`config.mk`:
```
export PLATFORM = asap7
export DESIGN_NAME = video_scanout_flat
export DESIGN_NICKNAME = d
export VERILOG_FILES = /design/src/rtl/video_scanout_if.sv /design/src/rtl/video_scanout.sv /design/src/flat_wrapper.sv
export SDC_FILE = /design/constraint.sdc
export NUM_CORES = 1
export LEC_CHECK = 0
export BUFFER_PORTS_ARGS = -buffer_cell BUFx2_ASAP7_75t_R
export CAP_MARGIN = 20
export CORE_ASPECT_RATIO = 1.2
export CORE_MARGIN = 1.2
export CORE_UTILIZATION = 50
export CORNER = BC
export CTS_CLUSTER_DIAMETER = 15
export DETAILED_ROUTE_END_ITERATION = 8
export PLACE_DENSITY = 0.68
export SYNTH_ARGS = -nofsm -noshare
export SYNTH_HDL_FRONTEND = slang
export SYNTH_SLANG_ARGS = --single-unit
```
`constraint.sdc`:
```
# times in ps, capacitances in fF
create_clock -name in_clk -period 475 [get_ports in_clk]
set_clock_uncertainty 20 [all_clocks]
set_input_delay 71.25 -clock in_clk [delete_from_list [all_inputs] [get_ports in_clk]]
set_output_delay 71.25 -clock in_clk [all_outputs]
set_load 2 [all_outputs]
```
`src/rtl/video_scanout_if.sv`:
```
// Pixel stream handshake between pixel_generator (master) and video_scanout (slave).
// A transfer happens on any rising clock edge where pixel_valid && pixel_ready.
interface video_scanout_if;
  logic [23:0] pixel_data;
  logic        pixel_valid;
  logic        pixel_ready;

  modport master (
    output pixel_data,
    output pixel_valid,
    input  pixel_ready
  );

  modport slave (
    input  pixel_data,
    input  pixel_valid,
    output pixel_ready
  );
endinterface

```
`src/rtl/video_scanout.sv`:
```
// Raster scanout with a 2-deep pixel FIFO, registered sync/DE/RGB and a per-frame restart pulse.
// Optional sticky underflow output enabled by defining VIDEO_SCANOUT_UNDERFLOW_FLAG_EN.
module video_scanout #(
  parameter int H_ACTIVE = 640,
  parameter int H_FRONT  = 16,
  parameter int H_SYNC   = 96,
  parameter int H_BACK   = 48,
  parameter int V_ACTIVE = 480,
  parameter int V_FRONT  = 10,
  parameter int V_SYNC   = 2,
  parameter int V_BACK   = 33,
  parameter bit SYNC_POL = 1'b0
) (
  input  logic                  in_clk,
  input  logic                  in_reset_n,
  video_scanout_if.slave        pix,
  output logic                  out_next_frame,
  output logic [23:0]           out_rgb,
  output logic                  out_de,
  output logic                  out_hsync,
  output logic                  out_vsync
`ifdef VIDEO_SCANOUT_UNDERFLOW_FLAG_EN
  ,
  output logic                  out_underflow
`endif
);

  localparam int H_TOTAL = H_ACTIVE + H_FRONT + H_SYNC + H_BACK;
  localparam int V_TOTAL = V_ACTIVE + V_FRONT + V_SYNC + V_BACK;
  localparam int HW      = $clog2(H_TOTAL);
  localparam int VW      = $clog2(V_TOTAL);
  // One extra bit on the thresholds so a region end equal to the total never wraps.
  localparam int HX      = HW + 1;
  localparam int VX      = VW + 1;

  localparam logic [HW-1:0] H_LAST     = HW'(H_TOTAL - 1);
  localparam logic [VW-1:0] V_LAST     = VW'(V_TOTAL - 1);
  localparam logic [HX-1:0] H_ACT_X    = HX'(H_ACTIVE);
  localparam logic [HX-1:0] HS_START_X = HX'(H_ACTIVE + H_FRONT);
  localparam logic [HX-1:0] HS_END_X   = HX'(H_ACTIVE + H_FRONT + H_SYNC);
  localparam logic [VX-1:0] V_ACT_X    = VX'(V_ACTIVE);
  localparam logic [VX-1:0] VS_START_X = VX'(V_ACTIVE + V_FRONT);
  localparam logic [VX-1:0] VS_END_X   = VX'(V_ACTIVE + V_FRONT + V_SYNC);

  logic [HW-1:0] h;
  logic [VW-1:0] v;
  logic [HX-1:0] h_x;
  logic [VX-1:0] v_x;

  logic [23:0] mem0, mem1, mem0_nxt, mem1_nxt;
  logic [1:0]  count, count_nxt;

  logic active, flush, hs_on, vs_on;
  logic full, empty, ready, push, pop;

  assign h_x = {1'b0, h};
  assign v_x = {1'b0, v};

  always_comb begin
    active = (h_x < H_ACT_X) && (v_x < V_ACT_X);
    flush  = (h == '0) && (v_x == V_ACT_X);
    hs_on  = (h_x >= HS_START_X) && (h_x < HS_END_X);
    vs_on  = (v_x >= VS_START_X) && (v_x < VS_END_X);
    full   = (count == 2'd2);
    empty  = (count == 2'd0);
    // Gated by reset so the producer never sees ready while the block is held.
    ready  = in_reset_n && !full && !flush;
    push   = pix.pixel_valid && ready;
    pop    = active && !empty;
  end

  assign pix.pixel_ready = ready;

  always_ff @(posedge in_clk or negedge in_reset_n) begin
    if (!in_reset_n) begin
      h <= '0;
      v <= '0;
    end else if (h == H_LAST) begin
      h <= '0;
      v <= (v == V_LAST) ? '0 : v + 1'b1;
    end else begin
      h <= h + 1'b1;
    end
  end

  // Flush wins over everything; a push alongside a pop can only happen with one entry held.
  always_comb begin
    count_nxt = count;
    mem0_nxt  = mem0;
    mem1_nxt  = mem1;
    if (flush) begin
      count_nxt = 2'd0;
    end else if (pop && push) begin
      mem0_nxt = pix.pixel_data;
    end else if (pop) begin
      mem0_nxt  = mem1;
      count_nxt = count - 2'd1;
    end else if (push) begin
      if (empty) begin
        mem0_nxt = pix.pixel_data;
      end else begin
        mem1_nxt = pix.pixel_data;
      end
      count_nxt = count + 2'd1;
    end
  end

  always_ff @(posedge in_clk or negedge in_reset_n) begin
    if (!in_reset_n) begin
      count <= 2'd0;
      mem0  <= '0;
      mem1  <= '0;
    end else begin
      count <= count_nxt;
      mem0  <= mem0_nxt;
      mem1  <= mem1_nxt;
    end
  end

  always_ff @(posedge in_clk or negedge in_reset_n) begin
    if (!in_reset_n) begin
      out_next_frame <= 1'b0;
      out_rgb        <= '0;
      out_de         <= 1'b0;
      out_hsync      <= ~SYNC_POL;
      out_vsync      <= ~SYNC_POL;
    end else begin
      out_next_frame <= flush;
      out_rgb        <= pop ? mem0 : 24'h000000;
      out_de         <= active;
      out_hsync      <= hs_on ? SYNC_POL : ~SYNC_POL;
      out_vsync      <= vs_on ? SYNC_POL : ~SYNC_POL;
    end
  end

`ifdef VIDEO_SCANOUT_UNDERFLOW_FLAG_EN
  always_ff @(posedge in_clk or negedge in_reset_n) begin
    if (!in_reset_n) begin
      out_underflow <= 1'b0;
    end else if (active && empty) begin
      out_underflow <= 1'b1;
    end
  end
`endif

endmodule

```
`src/flat_wrapper.sv`:
```
// flat-port wrapper written by rule: the top's interface ports become plain ports
module video_scanout_flat 
#(
  parameter int H_ACTIVE = 640,
  parameter int H_FRONT  = 16,
  parameter int H_SYNC   = 96,
  parameter int H_BACK   = 48,
  parameter int V_ACTIVE = 480,
  parameter int V_FRONT  = 10,
  parameter int V_SYNC   = 2,
  parameter int V_BACK   = 33,
  parameter bit SYNC_POL = 1'b0
)
  (in_clk, in_reset_n, out_next_frame, out_rgb, out_de, out_hsync, out_vsync, pix_pixel_data, pix_pixel_valid, pix_pixel_ready);
  video_scanout_if pix_i ();
  input  logic in_clk;
  input  logic in_reset_n;
  output logic out_next_frame;
  output logic [23:0] out_rgb;
  output logic out_de;
  output logic out_hsync;
  output logic out_vsync;
  input wire logic [$bits(pix_i.pixel_data)-1:0] pix_pixel_data;
  input wire logic [$bits(pix_i.pixel_valid)-1:0] pix_pixel_valid;
  output wire logic [$bits(pix_i.pixel_ready)-1:0] pix_pixel_ready;
  assign pix_i.pixel_data = pix_pixel_data;
  assign pix_i.pixel_valid = pix_pixel_valid;
  assign pix_pixel_ready = pix_i.pixel_ready;
  video_scanout #(.H_ACTIVE(H_ACTIVE), .H_FRONT(H_FRONT), .H_SYNC(H_SYNC), .H_BACK(H_BACK), .V_ACTIVE(V_ACTIVE), .V_FRONT(V_FRONT), .V_SYNC(V_SYNC), .V_BACK(V_BACK), .SYNC_POL(SYNC_POL)) u_core (.in_clk(in_clk), .in_reset_n(in_reset_n), .pix(pix_i), .out_next_frame(out_next_frame), .out_rgb(out_rgb), .out_de(out_de), .out_hsync(out_hsync), .out_vsync(out_vsync));
endmodule
```
==> key figures, run 1 <==
Layout
  – Fin nets: 591
  – Layout cell share with drive strength beyond 1: 0.2583
  – Cell area after layout: between 70 and 80 µm²
  – Number of diodes: 0
  – Area Growth Syn to Fin: 17.18%

Drt
  – Vias: 4347
  – DR vias/cell: 6.596
  – ANT nets after route: 0
  – Pre-Repair DR Iteration Count: 4
  – DRT iter0 DRCs: 201
  – DR WL/cell: roughly 1.8 µm
  – Drc violations: 0
  – Post-Route WL: ~1200 µm

STA
  – Hold slack: roughly 17 ps
  – Minimum clock period: about 340 ps
  – Min setup slack post-route: between 100 and 150 ps
  – Total negative slack: 0 ps
  – RSZ-0062 raised after global routing: no
  – Worst Tran Pin Value: between 100 and 150 ps
  – Setup violators final: 0
  – Final Hold Viols: 0
  – Fin. max-slew vios: 0
  – Max Fclk: 2.914 GHz
  – Rel. slew slack: 0.5378
  – Tcrit/Tclk final: 0.7225

GRT
  – Number of global-route vias before repair: between 4000 and 5000
  – Total Routing Usage GR: 0.07798
  – Pin count of the biggest net entering global routing: 67
  – GRT overflow: 0
  – First-pass GRT wire length: 1965 µm

Floorplan
  – Die area: between 150 and 200 µm²
  – Total I/O pin count: 56
  – Core Area: approximately 130 µm²
  – Die H: roughly 15 µm
  – DIE WIDTH: about 13 µm
  – Row count: between 40 and 50
  – Initial Utilization: 0.5181

Pwr
  – VDD IR max: approximately 0.0047 V
  – Static leakage: between 30 and 40 nW
  – Total power: about 1000 µW
  – Pwr/cell area: between 10000 and 15000 mW/mm²

Flow run
  – Max Cap Viol: 0

Logic synthesis
  – Synthesis Warnings: 1
  – Yosys reg bits: roughly 100
  – Yosys top cell by area: DFFASRHQNx1
  – Synth area leaders: DFFASRHQNx1 (57%), INVx1 (6.0%), AO221x1 (5.4%), OA211x2 (4.6%), AND3x1 (4.3%)
  – Mapped Area: 65.26 µm²
  – Avg Synthesized Cell Area: 0.1539 µm²
  – Synth cell types: 25
  – Seq/Total Area, Yosys: 0.5693
  – Synth Flop Type: DFFASRHQNx1
  – Post-synth top area share: 0.5693
  – Async SR Flop Fraction: 1.000
  – Syn Inst Count: about 420

Critical path
  – Reg2reg setup slack: 132 ps
  – WP data required: around 500 ps
  – Critical path, cell by cell: AND3x1 -> AND4x1 -> AO21x1 -> NOR2x1 -> AO221x1
  – CP startpoint kind: flop
  – Critical-path cell with the highest stage delay: NOR2x1
  – Critical Path Fanout Max: 26
  – CP arrival: between 300 and 400 ps
  – Buf/Inv on CP: 0
  – Endpoint class of the critical path: flop
  – Delay-heaviest family, CP: simple AND/OR/NAND/NOR gates
  – Worst stage delay on the critical path: approximately 80 ps
  – Crit Path Category: flop to flop

Clock tree
  – Root Driver: BUFx4
  – CTS tree: done
  – Maximum clock path buffer count: 2
  – Clk Latency, worst-skew pair: 49 ps
  – Clock-pin slew of the registers on the worst-case setup and hold paths: 21 ps
  – Setup bufs post-CTS: 0
  – CTS H-tree lvls: 3
  – Hold_buf cts: 0
  – CTS Buf Count: 9
  – Post-cts resize count: 0
  – Sink Count: slightly below 100

Placed design
  – Gpl congestion: approximately 0.53
  – DP Area: about 75 µm²
  – Port bufs: 55
  – Final HPWL DP: 824.5 µm
  – Worst slack, placed: approximately 94 ps

Outcome
  – Status: complete, no violations

Hold path
  – Worst Hold Class: input port to flop
## synthesized netlist by cell type, types with 2 or more instances
cell type and n:
BUFx2 27, OR4x1 7, DFFASRHQNx1 98, OR2x2 3, AOI21x1 2, XNOR2x2 6, OR5x1 6, INVx1 89
AO21x1 29, NOR2x1 4, OAI21x1 5, NAND2x1 12, OA21x2 2, OA211x2 26, AND4x1 5, AND2x2 27
AO221x1 24, OR3x1 9, AND3x1 32, XOR2x2 6
## kinds of logic (layout without fill, tap and decap cells)
group,count (synthesis),after routing,share of synthesized area
flip-flops,98,98,0.5693
AND/OR/NAND/NOR,106,106,0.1486
XOR/XNOR,13,13,0.03217
buffers and inverters,117,165,0.09115
AO/OA/AOI/OAI,89,89,0.1582
other,1,98,0.0006702
## flip-flops by register name, indices dropped and copies added, names as in the netlist
register,count
u_core.mem0,24
u_core.mem1,24
u_core.out_rgb,24
u_core.h,10
u_core.v,10
u_core.count,2
u_core.out_de,1
u_core.out_hsync,1
u_core.out_next_frame,1
u_core.out_vsync,1
## cell usage in the layout, fill, tap and decap left out, drive strengths merged
| cell type | Yosys | layout |
|---|---|---|
| AOI21 | 2 | 2 |
| XOR2 | 6 | 6 |
| AO221 | 24 | 24 |
| OR2 | 3 | 3 |
| AND3 | 32 | 32 |
| OA211 | 26 | 26 |
| XNOR2 | 7 | 7 |
| INV | 89 | 92 |
| DFFASRHQN | 98 | 98 |
| BUF | 28 | 73 |
| NAND3 | 1 | 1 |
| AND4 | 5 | 5 |
| OA21 | 2 | 2 |
| AO21 | 29 | 29 |
| TIEHI | 1 | 98 |
| OR5 | 6 | 6 |
| OR4 | 7 | 7 |
| NOR2 | 4 | 4 |
| AO211 | 1 | 1 |
| OAI21 | 5 | 5 |
| NAND2 | 12 | 12 |
| AND2 | 27 | 27 |
| OR3 | 9 | 9 |
## stage by stage
step           std cells  utilization
2_1_floorplan        521            -
3_3_place_gp         641       0.5902
3_5_place_dp         643       0.5929
4_1_cts              659       0.6071
5_1_grt              659       0.6071
6_report             659       0.6071
## cell type report
class,count,area [µm²]
Clock buffer,13,1.516
Clock inverter,3,0.2624
Fill cell,730,49.50
Inverter,89,3.893
Multi-Input combinational cell,208,22.12
Sequential cell,98,37.15
Tap cell,90,2.624
Tie cell,98,4.287
Timing Repair Buffer,60,4.622
## per-layer routing
metal | vias to the layer above | routed length, µm | global-route usage
M1 | 1585 | - | -
M2 | 2448 | 426 | 0.1693
M3 | 269 | 617 | 0.1648
M4 | 45 | 94 | 0.01577
M5 | 0 | 45 | 0.02952
M6 | 0 | 0 | 0
M7 | - | 0 | 0
## worst paths after layout
kind                                            start                           to  depth (start not counted)
worst max-delay path            u_core.h[5]$_DFF_PN0_   u_core.mem0[7]$_DFFE_PN0P_                          5
worst min-delay path                pix_pixel_data[0]   u_core.mem1[0]$_DFFE_PN0P_                          2
worst max register to register  u_core.h[5]$_DFF_PN0_   u_core.mem0[7]$_DFFE_PN0P_                          5
worst min register to register  u_core.h[0]$_DFF_PN0_        u_core.h[0]$_DFF_PN0_                          0
max in group asynchronous                  in_reset_n   u_core.out_hsync$_DFF_PN1_                          2
min in group asynchronous                  in_reset_n  u_core.mem1[18]$_DFFE_PN0P_                          1
## power by group
part / leakage, nW / internal, mW / switching, mW
sequential: 10.8 / 0.404 / 0.0318
clock: 1.38 / 0.0806 / 0.103
combinational: 19.6 / 0.179 / 0.198
total: 31.8 / 0.663 / 0.332
Note: power is estimated with default switching activity, not from simulation.
==> run 2: changes to the inputs <==
Settings changed: PLACE_DENSITY 0.68 to 0.71.
Clock period 475 ps to 310 ps, I/O delays scaled along.
==> run 2 against run 1 <==
The flow now finishes with violations (hold timing, setup timing). Largest cell class unchanged. Critical path depth unchanged. Count of clock-buffer cells in the layout decreased by 2. Utilization increased by 1.7 points. Sequential power increased by 54%. Highest routed layer unchanged.
==> key figures, run 2 (same netlist as run 1, synthesis figures left out) <==
Critical path
  – Critical Path Fanout Max: 99 (+280%)
  – Buf/Inv on CP: 4 (+4)
  – CP startpoint kind: input port
  – Crit Path Category: input port to output port
  – Endpoint class of the critical path: output port
  – Worst stage delay on the critical path: 87 ps (+6 ps)
  – Delay-heaviest family, CP: compound AO/OA/AOI/OAI gates
  – Critical-path cell with the highest stage delay: OA211x2
  – Cell mode on critical path: BUFx2
  – CP arrival: 287 ps (-80 ps)
  – WP data required: 244 ps (-255 ps)
  – Critical path, cell by cell: BUFx2 -> BUFx2 -> BUFx6f -> OA211x2 -> BUFx2

Layout
  – Most frequent cells in the layout: DFFASRHQNx1 (98), TIEHIx1 (98), INVx1 (89)
  – Final std cells w/o fill: 690 (+4.7%)
  – Fin nets: 622 (+5.2%)
  – Layout cell share with drive strength beyond 1: 0.2967 (+0.03832)
  – Regs by FF count: u_core.mem0 x24, u_core.mem1 x24, u_core.out_rgb x24
  – Number of diodes: 0 (unchanged)
  – Finished Core Util: 0.6238 (+0.01678)
  – Area Growth Syn to Fin: 20.42%

GRT
  – Pin count of the biggest net entering global routing: 100 (+49%)
  – Total Routing Usage GR: 0.07500 (-0.002976)
  – First-pass GRT wire length: 1912 µm (-2.7%)
  – GRT overflow: 0 (unchanged)
  – Number of global-route vias before repair: 4058 (-1.0%)

Placed design
  – Gpl congestion: 0.5310 (+0.89%)
  – Port bufs: 55 (unchanged)
  – Inst Count DP: 648 (+0.78%)
  – Final HPWL DP: 773.1 µm (-6.2%)

Pwr
  – Pwr/cell area: 19380 mW/mm² (+49%)
  – VDD IR max: 0.007175 V (+51%)
  – Static leakage: 33.25 nW (+4.5%)

Clock tree
  – Clk Latency, worst-skew pair: 49 ps (about the same)
  – Setup bufs post-CTS: 0 (unchanged)
  – Clock-pin slew of the registers on the worst-case setup and hold paths: 22 ps (about the same)
  – CTS Buf Count: 9 (unchanged)
  – CTS H-tree lvls: 3 (unchanged)
  – CTS tree: done
  – Root Driver: BUFx4
  – Sink Count: 98 (unchanged)
  – Maximum clock path buffer count: 2 (unchanged)

Drt
  – Vias: 4365 (+0.41%)
  – DRT iter0 DRCs: 168 (-16%)
  – Post-Route WL: 1149 µm (-2.9%)
  – DR vias/cell: 6.326 (-4.1%)
  – ANT nets after route: 0 (unchanged)
  – Pre-Repair DR Iteration Count: 4 (unchanged)
  – Drc violations: 0 (unchanged)
  – DR WL/cell: 1.665 µm (-7.2%)

STA
  – Final Hold Viols: 3 (+3)
  – Hold slack: -6.930 ps (-24.25 ps)
  – Fin. max-slew vios: 0 (unchanged)
  – Minimum clock period: roughly 350 ps
  – RSZ-0062 raised after global routing: no
  – Worst Tran Pin Value: 297.5 ps (+149.6 ps)
  – Tcrit/Tclk final: 1.140
  – Rel. slew slack: 0.07035 (-0.4674)
  – Max Fclk: 2.829 GHz
  – Setup violators final: 1 (+1)
  – Min setup slack post-route: -43.46 ps (-175.3 ps)

Floorplan
  – Die area: 191.3 µm² (unchanged)
  – Die H: 14.92 µm (unchanged)
  – Row count: 45 (unchanged)
  – DIE WIDTH: 12.83 µm (unchanged)
  – Core Area: 126.0 µm² (unchanged)
  – Total I/O pin count: 56 (unchanged)
  – Initial Utilization: 0.5181 (unchanged)

Flow run
  – Max Cap Viol: 0 (unchanged)

Hold path
  – Worst Hold Class: input port to async pin

Outcome
  – Failing checks: hold timing, setup timing
  – Status: finished with violations
-- run 2: report_power, final --
part,switching [mW],internal [mW],total (mW)
clock network,0.164,0.106,0.271
logic,0.303,0.282,0.585
registers,0.0487,0.619,0.668
-- run 2: through the flow --
step | setup TNS, ps | area, µm² | hold slack [ps] | worst slack, ps | total power [mW]
finish | -43.46 | 78.59 | -6.930 | -43.46 | 1.523
global route | 0 | 78.59 | 1.621 | 1.021 | 1.576
CTS | 0 | 78.44 | 2.893 | 6.622 | 1.528
detailed placement | 0 | 75.01 | 25.73 | 41.79 | 1.257
global placement | 0 | 75.01 | 23.43 | 46.58 | 1.249
floorplan | 0 | 69.50 | 0.7083 | 34.77 | 1.145
-- run 2: final timing paths --
kind	start	to	slack [ps]	cells past startpoint
max reg2reg	u_core.h[0]$_DFF_PN0_	u_core.v[7]$_DFFE_PN0P_	39	5
min in group in_clk	pix_pixel_data[18]	u_core.mem0[18]$_DFFE_PN0P_	4	3
min	in_reset_n	u_core.out_next_frame$_DFF_PN0_	-7	3
max	in_reset_n	pix_pixel_ready	-43	5
max in group asynchronous	in_reset_n	u_core.out_hsync$_DFF_PN1_	127	3
min reg2reg	u_core.h[0]$_DFF_PN0_	u_core.h[0]$_DFF_PN0_	23	0
-- run 2: metal layers --
layer | routed length, µm | GRT usage
M2 | 400 | 0.1682
M3 | 597 | 0.1533
M4 | 105 | 0.01909
M5 | 45 | 0.02575
M6 | 0 | 0
M7 | 0 | 0
-- run 2: worst register-to-register path, stage delays in order, from the launching register on --
cell         delay (ps)
DFFASRHQNx1          59
OR5x1                38
OR5x1                48
OR5x1                46
OR3x1                25
XOR2x2               25
-- run 2: layout make-up --
| type | count | area, µm² |
|---|---|---|
| flip-flops and latches | 98 | 37.15 |
| well taps | 90 | 2.624 |
| tie cells | 98 | 4.287 |
| clock buffers | 11 | 1.225 |
| multi-input cells | 208 | 22.12 |
| clock inverters | 5 | 0.4520 |
| fillers | 660 | 47.39 |
| repair buffers | 91 | 6.838 |
| inverters | 89 | 3.893 |
-- run 2: repair_timing --
| item | 4_1_cts | 5_1_grt |
|---|---|---|
| hold buffers | 24 | 2 |
| setup endpoints to repair | 0 | 0 |
| gates resized for setup | 0 | 0 |
| endpoints found under the hold margin | 48 | 7 |
==> run 3: changes to the inputs <==
Settings changed: CORE_MARGIN 1.2 to unset, SETUP_SLACK_MARGIN set to 40.0.
==> run 3 against run 2 <==
The run now ends clean. Register-to-register slack improved by 6 ps. Die area decreased by 5.7%. Global-route usage rose by 0.77 points. Sequential share of layout area down 1.8 points. Highest routed layer unchanged.
==> key figures, run 3 (same netlist as run 1, synthesis figures left out) <==
Drt
  – DR vias/cell: 6.308 (-0.29%)
  – Drc violations: 0 (unchanged)
  – Pre-Repair DR Iteration Count: 4 (unchanged)
  – Vias: 4529 (+3.8%)
  – Max Used Layer: M5
  – DR WL/cell: 1.634 µm (-1.9%)
  – M4 wire len: 121 µm (+15%)
  – DRT iter0 DRCs: 198 (+18%)
  – DRT M2 WL: 384 µm (-4.0%)
  – ANT nets after route: 0 (unchanged)
  – M3 WL: 629 µm (+5.4%)
  – Post-Route WL: 1173 µm (+2.1%)

STA
  – Final Hold Viols: 0 (-3)
  – Rel. slew slack: 0.4270 (+0.3566)
  – Worst Tran Pin Value: 183.4 ps (-114.1 ps)
  – Setup violators final: 0 (-1)
  – RSZ-0062 raised after global routing: yes
  – Minimum clock period: 270.0 ps (-83.41 ps)
  – Fin. max-slew vios: 0 (unchanged)
  – Max Fclk: 3.703 GHz (+31%)
  – Tcrit/Tclk final: 0.8711 (-0.2691)
  – Total negative slack: 0 ps (+43.46 ps)

Clock tree
  – Root Driver: BUFx4
  – Sink Count: 98 (unchanged)
  – CTS Buf Count: 9 (unchanged)
  – CTS tree: done
  – Clk Latency, worst-skew pair: 50 ps (about the same)
  – Clock-pin slew of the registers on the worst-case setup and hold paths: 23 ps (about the same)
  – Maximum clock path buffer count: 2 (unchanged)
  – CTS H-tree lvls: 3 (unchanged)

Placed design
  – Final HPWL DP: 762 µm (-1.4%)
  – Port bufs: 55 (unchanged)
  – Gpl congestion: 0.5308 (about the same)

Hold path
  – Worst Hold Class: input port to async pin

Critical path
  – Crit Path Category: flop to output port
  – WP data required: 244 ps (about the same)
  – Startpoint of the worst-slack reg-to-reg timing path: u_core.h[1]$_DFF_PN0_
  – R2r endpoint: u_core.v[7]$_DFFE_PN0P_
  – Reg2reg path depth: 6 (+1)
  – Endpoint class of the critical path: output port
  – CP startpoint kind: flop
  – Critical Path Fanout Max: 4 (-96%)
  – Reg2reg setup slack: 45 ps (+6 ps)
  – CP arrival: 204 ps (-83 ps)

Floorplan
  – Die H: 14.52 µm (-2.7%)
  – Row count: 46 (+2.2%)
  – Core Area: 128.8 µm² (+2.2%)
  – Die area: 180.4 µm² (-5.7%)
  – DIE WIDTH: 12.43 µm (-3.1%)
  – Initial Utilization: 0.5068 (-0.01126)
  – Total I/O pin count: 56 (unchanged)

Pwr
  – Switch Pwr: 532.9 µW (+3.3%)
  – Logic pwr share: 0.387 (+0.003)
  – Switch share: 0.3486 (+0.009755)
  – Pwr/cell area: 18720 mW/mm² (-3.4%)
  – Total power: 1.529 mW (+0.38%)
  – Clock power share: 0.177 (about the same)
  – Sequential power share: 0.436 (-0.002)
  – Static leakage: 37.25 nW (+12%)
  – VDD IR max: 0.006734 V (-6.1%)
  – Power Internal: 995.9 µW (-1.1%)

GRT
  – Pin count of the biggest net entering global routing: 100 (unchanged)
  – Number of global-route vias before repair: 4297 (+5.9%)
  – Total Routing Usage GR: 0.08271 (+0.007702)
  – GRT overflow: 0 (unchanged)
  – First-pass GRT wire length: 1951 µm (+2.0%)

Layout
  – Regs by FF count: u_core.mem0 x24, u_core.mem1 x24, u_core.out_rgb x24
  – Finished Core Util: 0.6342 (+0.01033)
  – Most frequent cells in the layout: DFFASRHQNx1 (98), TIEHIx1 (98), INVx1 (89)
  – Fillcell total: 679 (+2.9%)
  – Number of diodes: 0 (unchanged)
  – Fin nets: 648 (+4.2%)
  – Area Growth Syn to Fin: 25.13%
  – Layout cell share with drive strength beyond 1: 0.3387 (+0.04199)

Outcome
  – Status: complete, no violations

Flow run
  – Max Cap Viol: 0 (unchanged)
-- run 3: cell types whose count changed in the layout (fill, tap and decap cells not counted), moves of 2 or more --
cell and change:
INVx5 +3, NAND2x1 -2, NOR2x1 -2, NOR2x2 +2, BUFx3 +26, INVx4 -4, NAND2x2 +2
-- run 3: metal layers --
layer  vias to the layer above  GRT usage
M3                         286     0.1763
M4                          47    0.01987
M5                           0    0.02655
M7                           -          0
M1                        1699          -
M2                        2497     0.1799
M6                           0          0
-- run 3: critical path, cell delays in order, from the launching register on --
cell and delay, ps:
DFFASRHQNx1 50, AND3x1 23, AND4x2 31, NAND2x2 7
OA211x2 26, BUFx3 15
-- run 3: per-stage QoR --
stage	hold slack [ps]	worst slack, ps	instances	area (µm²)
after floorplan	0.7083	40.84	521	69.50
after global placement	24.43	34.78	649	74.98
after detailed placement	25.44	31.65	649	74.98
after CTS	1.820	36.47	707	80.71
after global routing	0.1366	33.25	718	81.66
final	0.7352	39.95	718	81.66
-- run 3: area by class of cell --
cell class / instances / area (µm²) / area share
tie: 98 / 4.287 / 0.05249
clock buffer: 9 / 0.9185 / 0.01125
sequential: 98 / 37.15 / 0.4549
inverter: 89 / 3.893 / 0.04767
multi-input combinational: 208 / 22.47 / 0.2751
timing repair buffer: 117 / 9.113 / 0.1116
clock inverter: 7 / 1.152 / 0.01410
tap: 92 / 2.683 / 0.03285
-- run 3: worst max path at each step --
stage,from,end,slack (ps),cells after the start
after floorplan,u_core.h[1]$_DFF_PN0_,u_core.v[7]$_DFFE_PN0P_,41,6
after global placement,u_core.h[5]$_DFF_PN0_,u_core.mem0[12]$_DFFE_PN0P_,35,5
after detailed placement,u_core.h[5]$_DFF_PN0_,u_core.mem0[12]$_DFFE_PN0P_,32,5
after CTS,u_core.v[5]$_DFFE_PN0P_,pix_pixel_ready,36,5
after global routing,u_core.v[4]$_DFFE_PN0P_,pix_pixel_ready,33,5
final,u_core.v[4]$_DFFE_PN0P_,pix_pixel_ready,40,5
-- run 3: power groups by stage --
stage	Clock (mW)	Combinational, mW	Sequential (mW)
final	0.270	0.591	0.667
after global routing	0.288	0.622	0.676
after CTS	0.274	0.580	0.668
after detailed placement	0	0.566	0.682
after global placement	0	0.561	0.680
after floorplan	0	0.474	0.671
-- run 3: what timing repair did --
| action | CTS | global route |
|---|---|---|
| setup buffers | 18 | 8 |
| endpoints found under the hold margin | 48 | 9 |
| setup endpoints to repair | 25 | 43 |
| gates resized for setup | 8 | 2 |
| pin swaps | 4 | 4 |
| hold buffers | 24 | 3 |
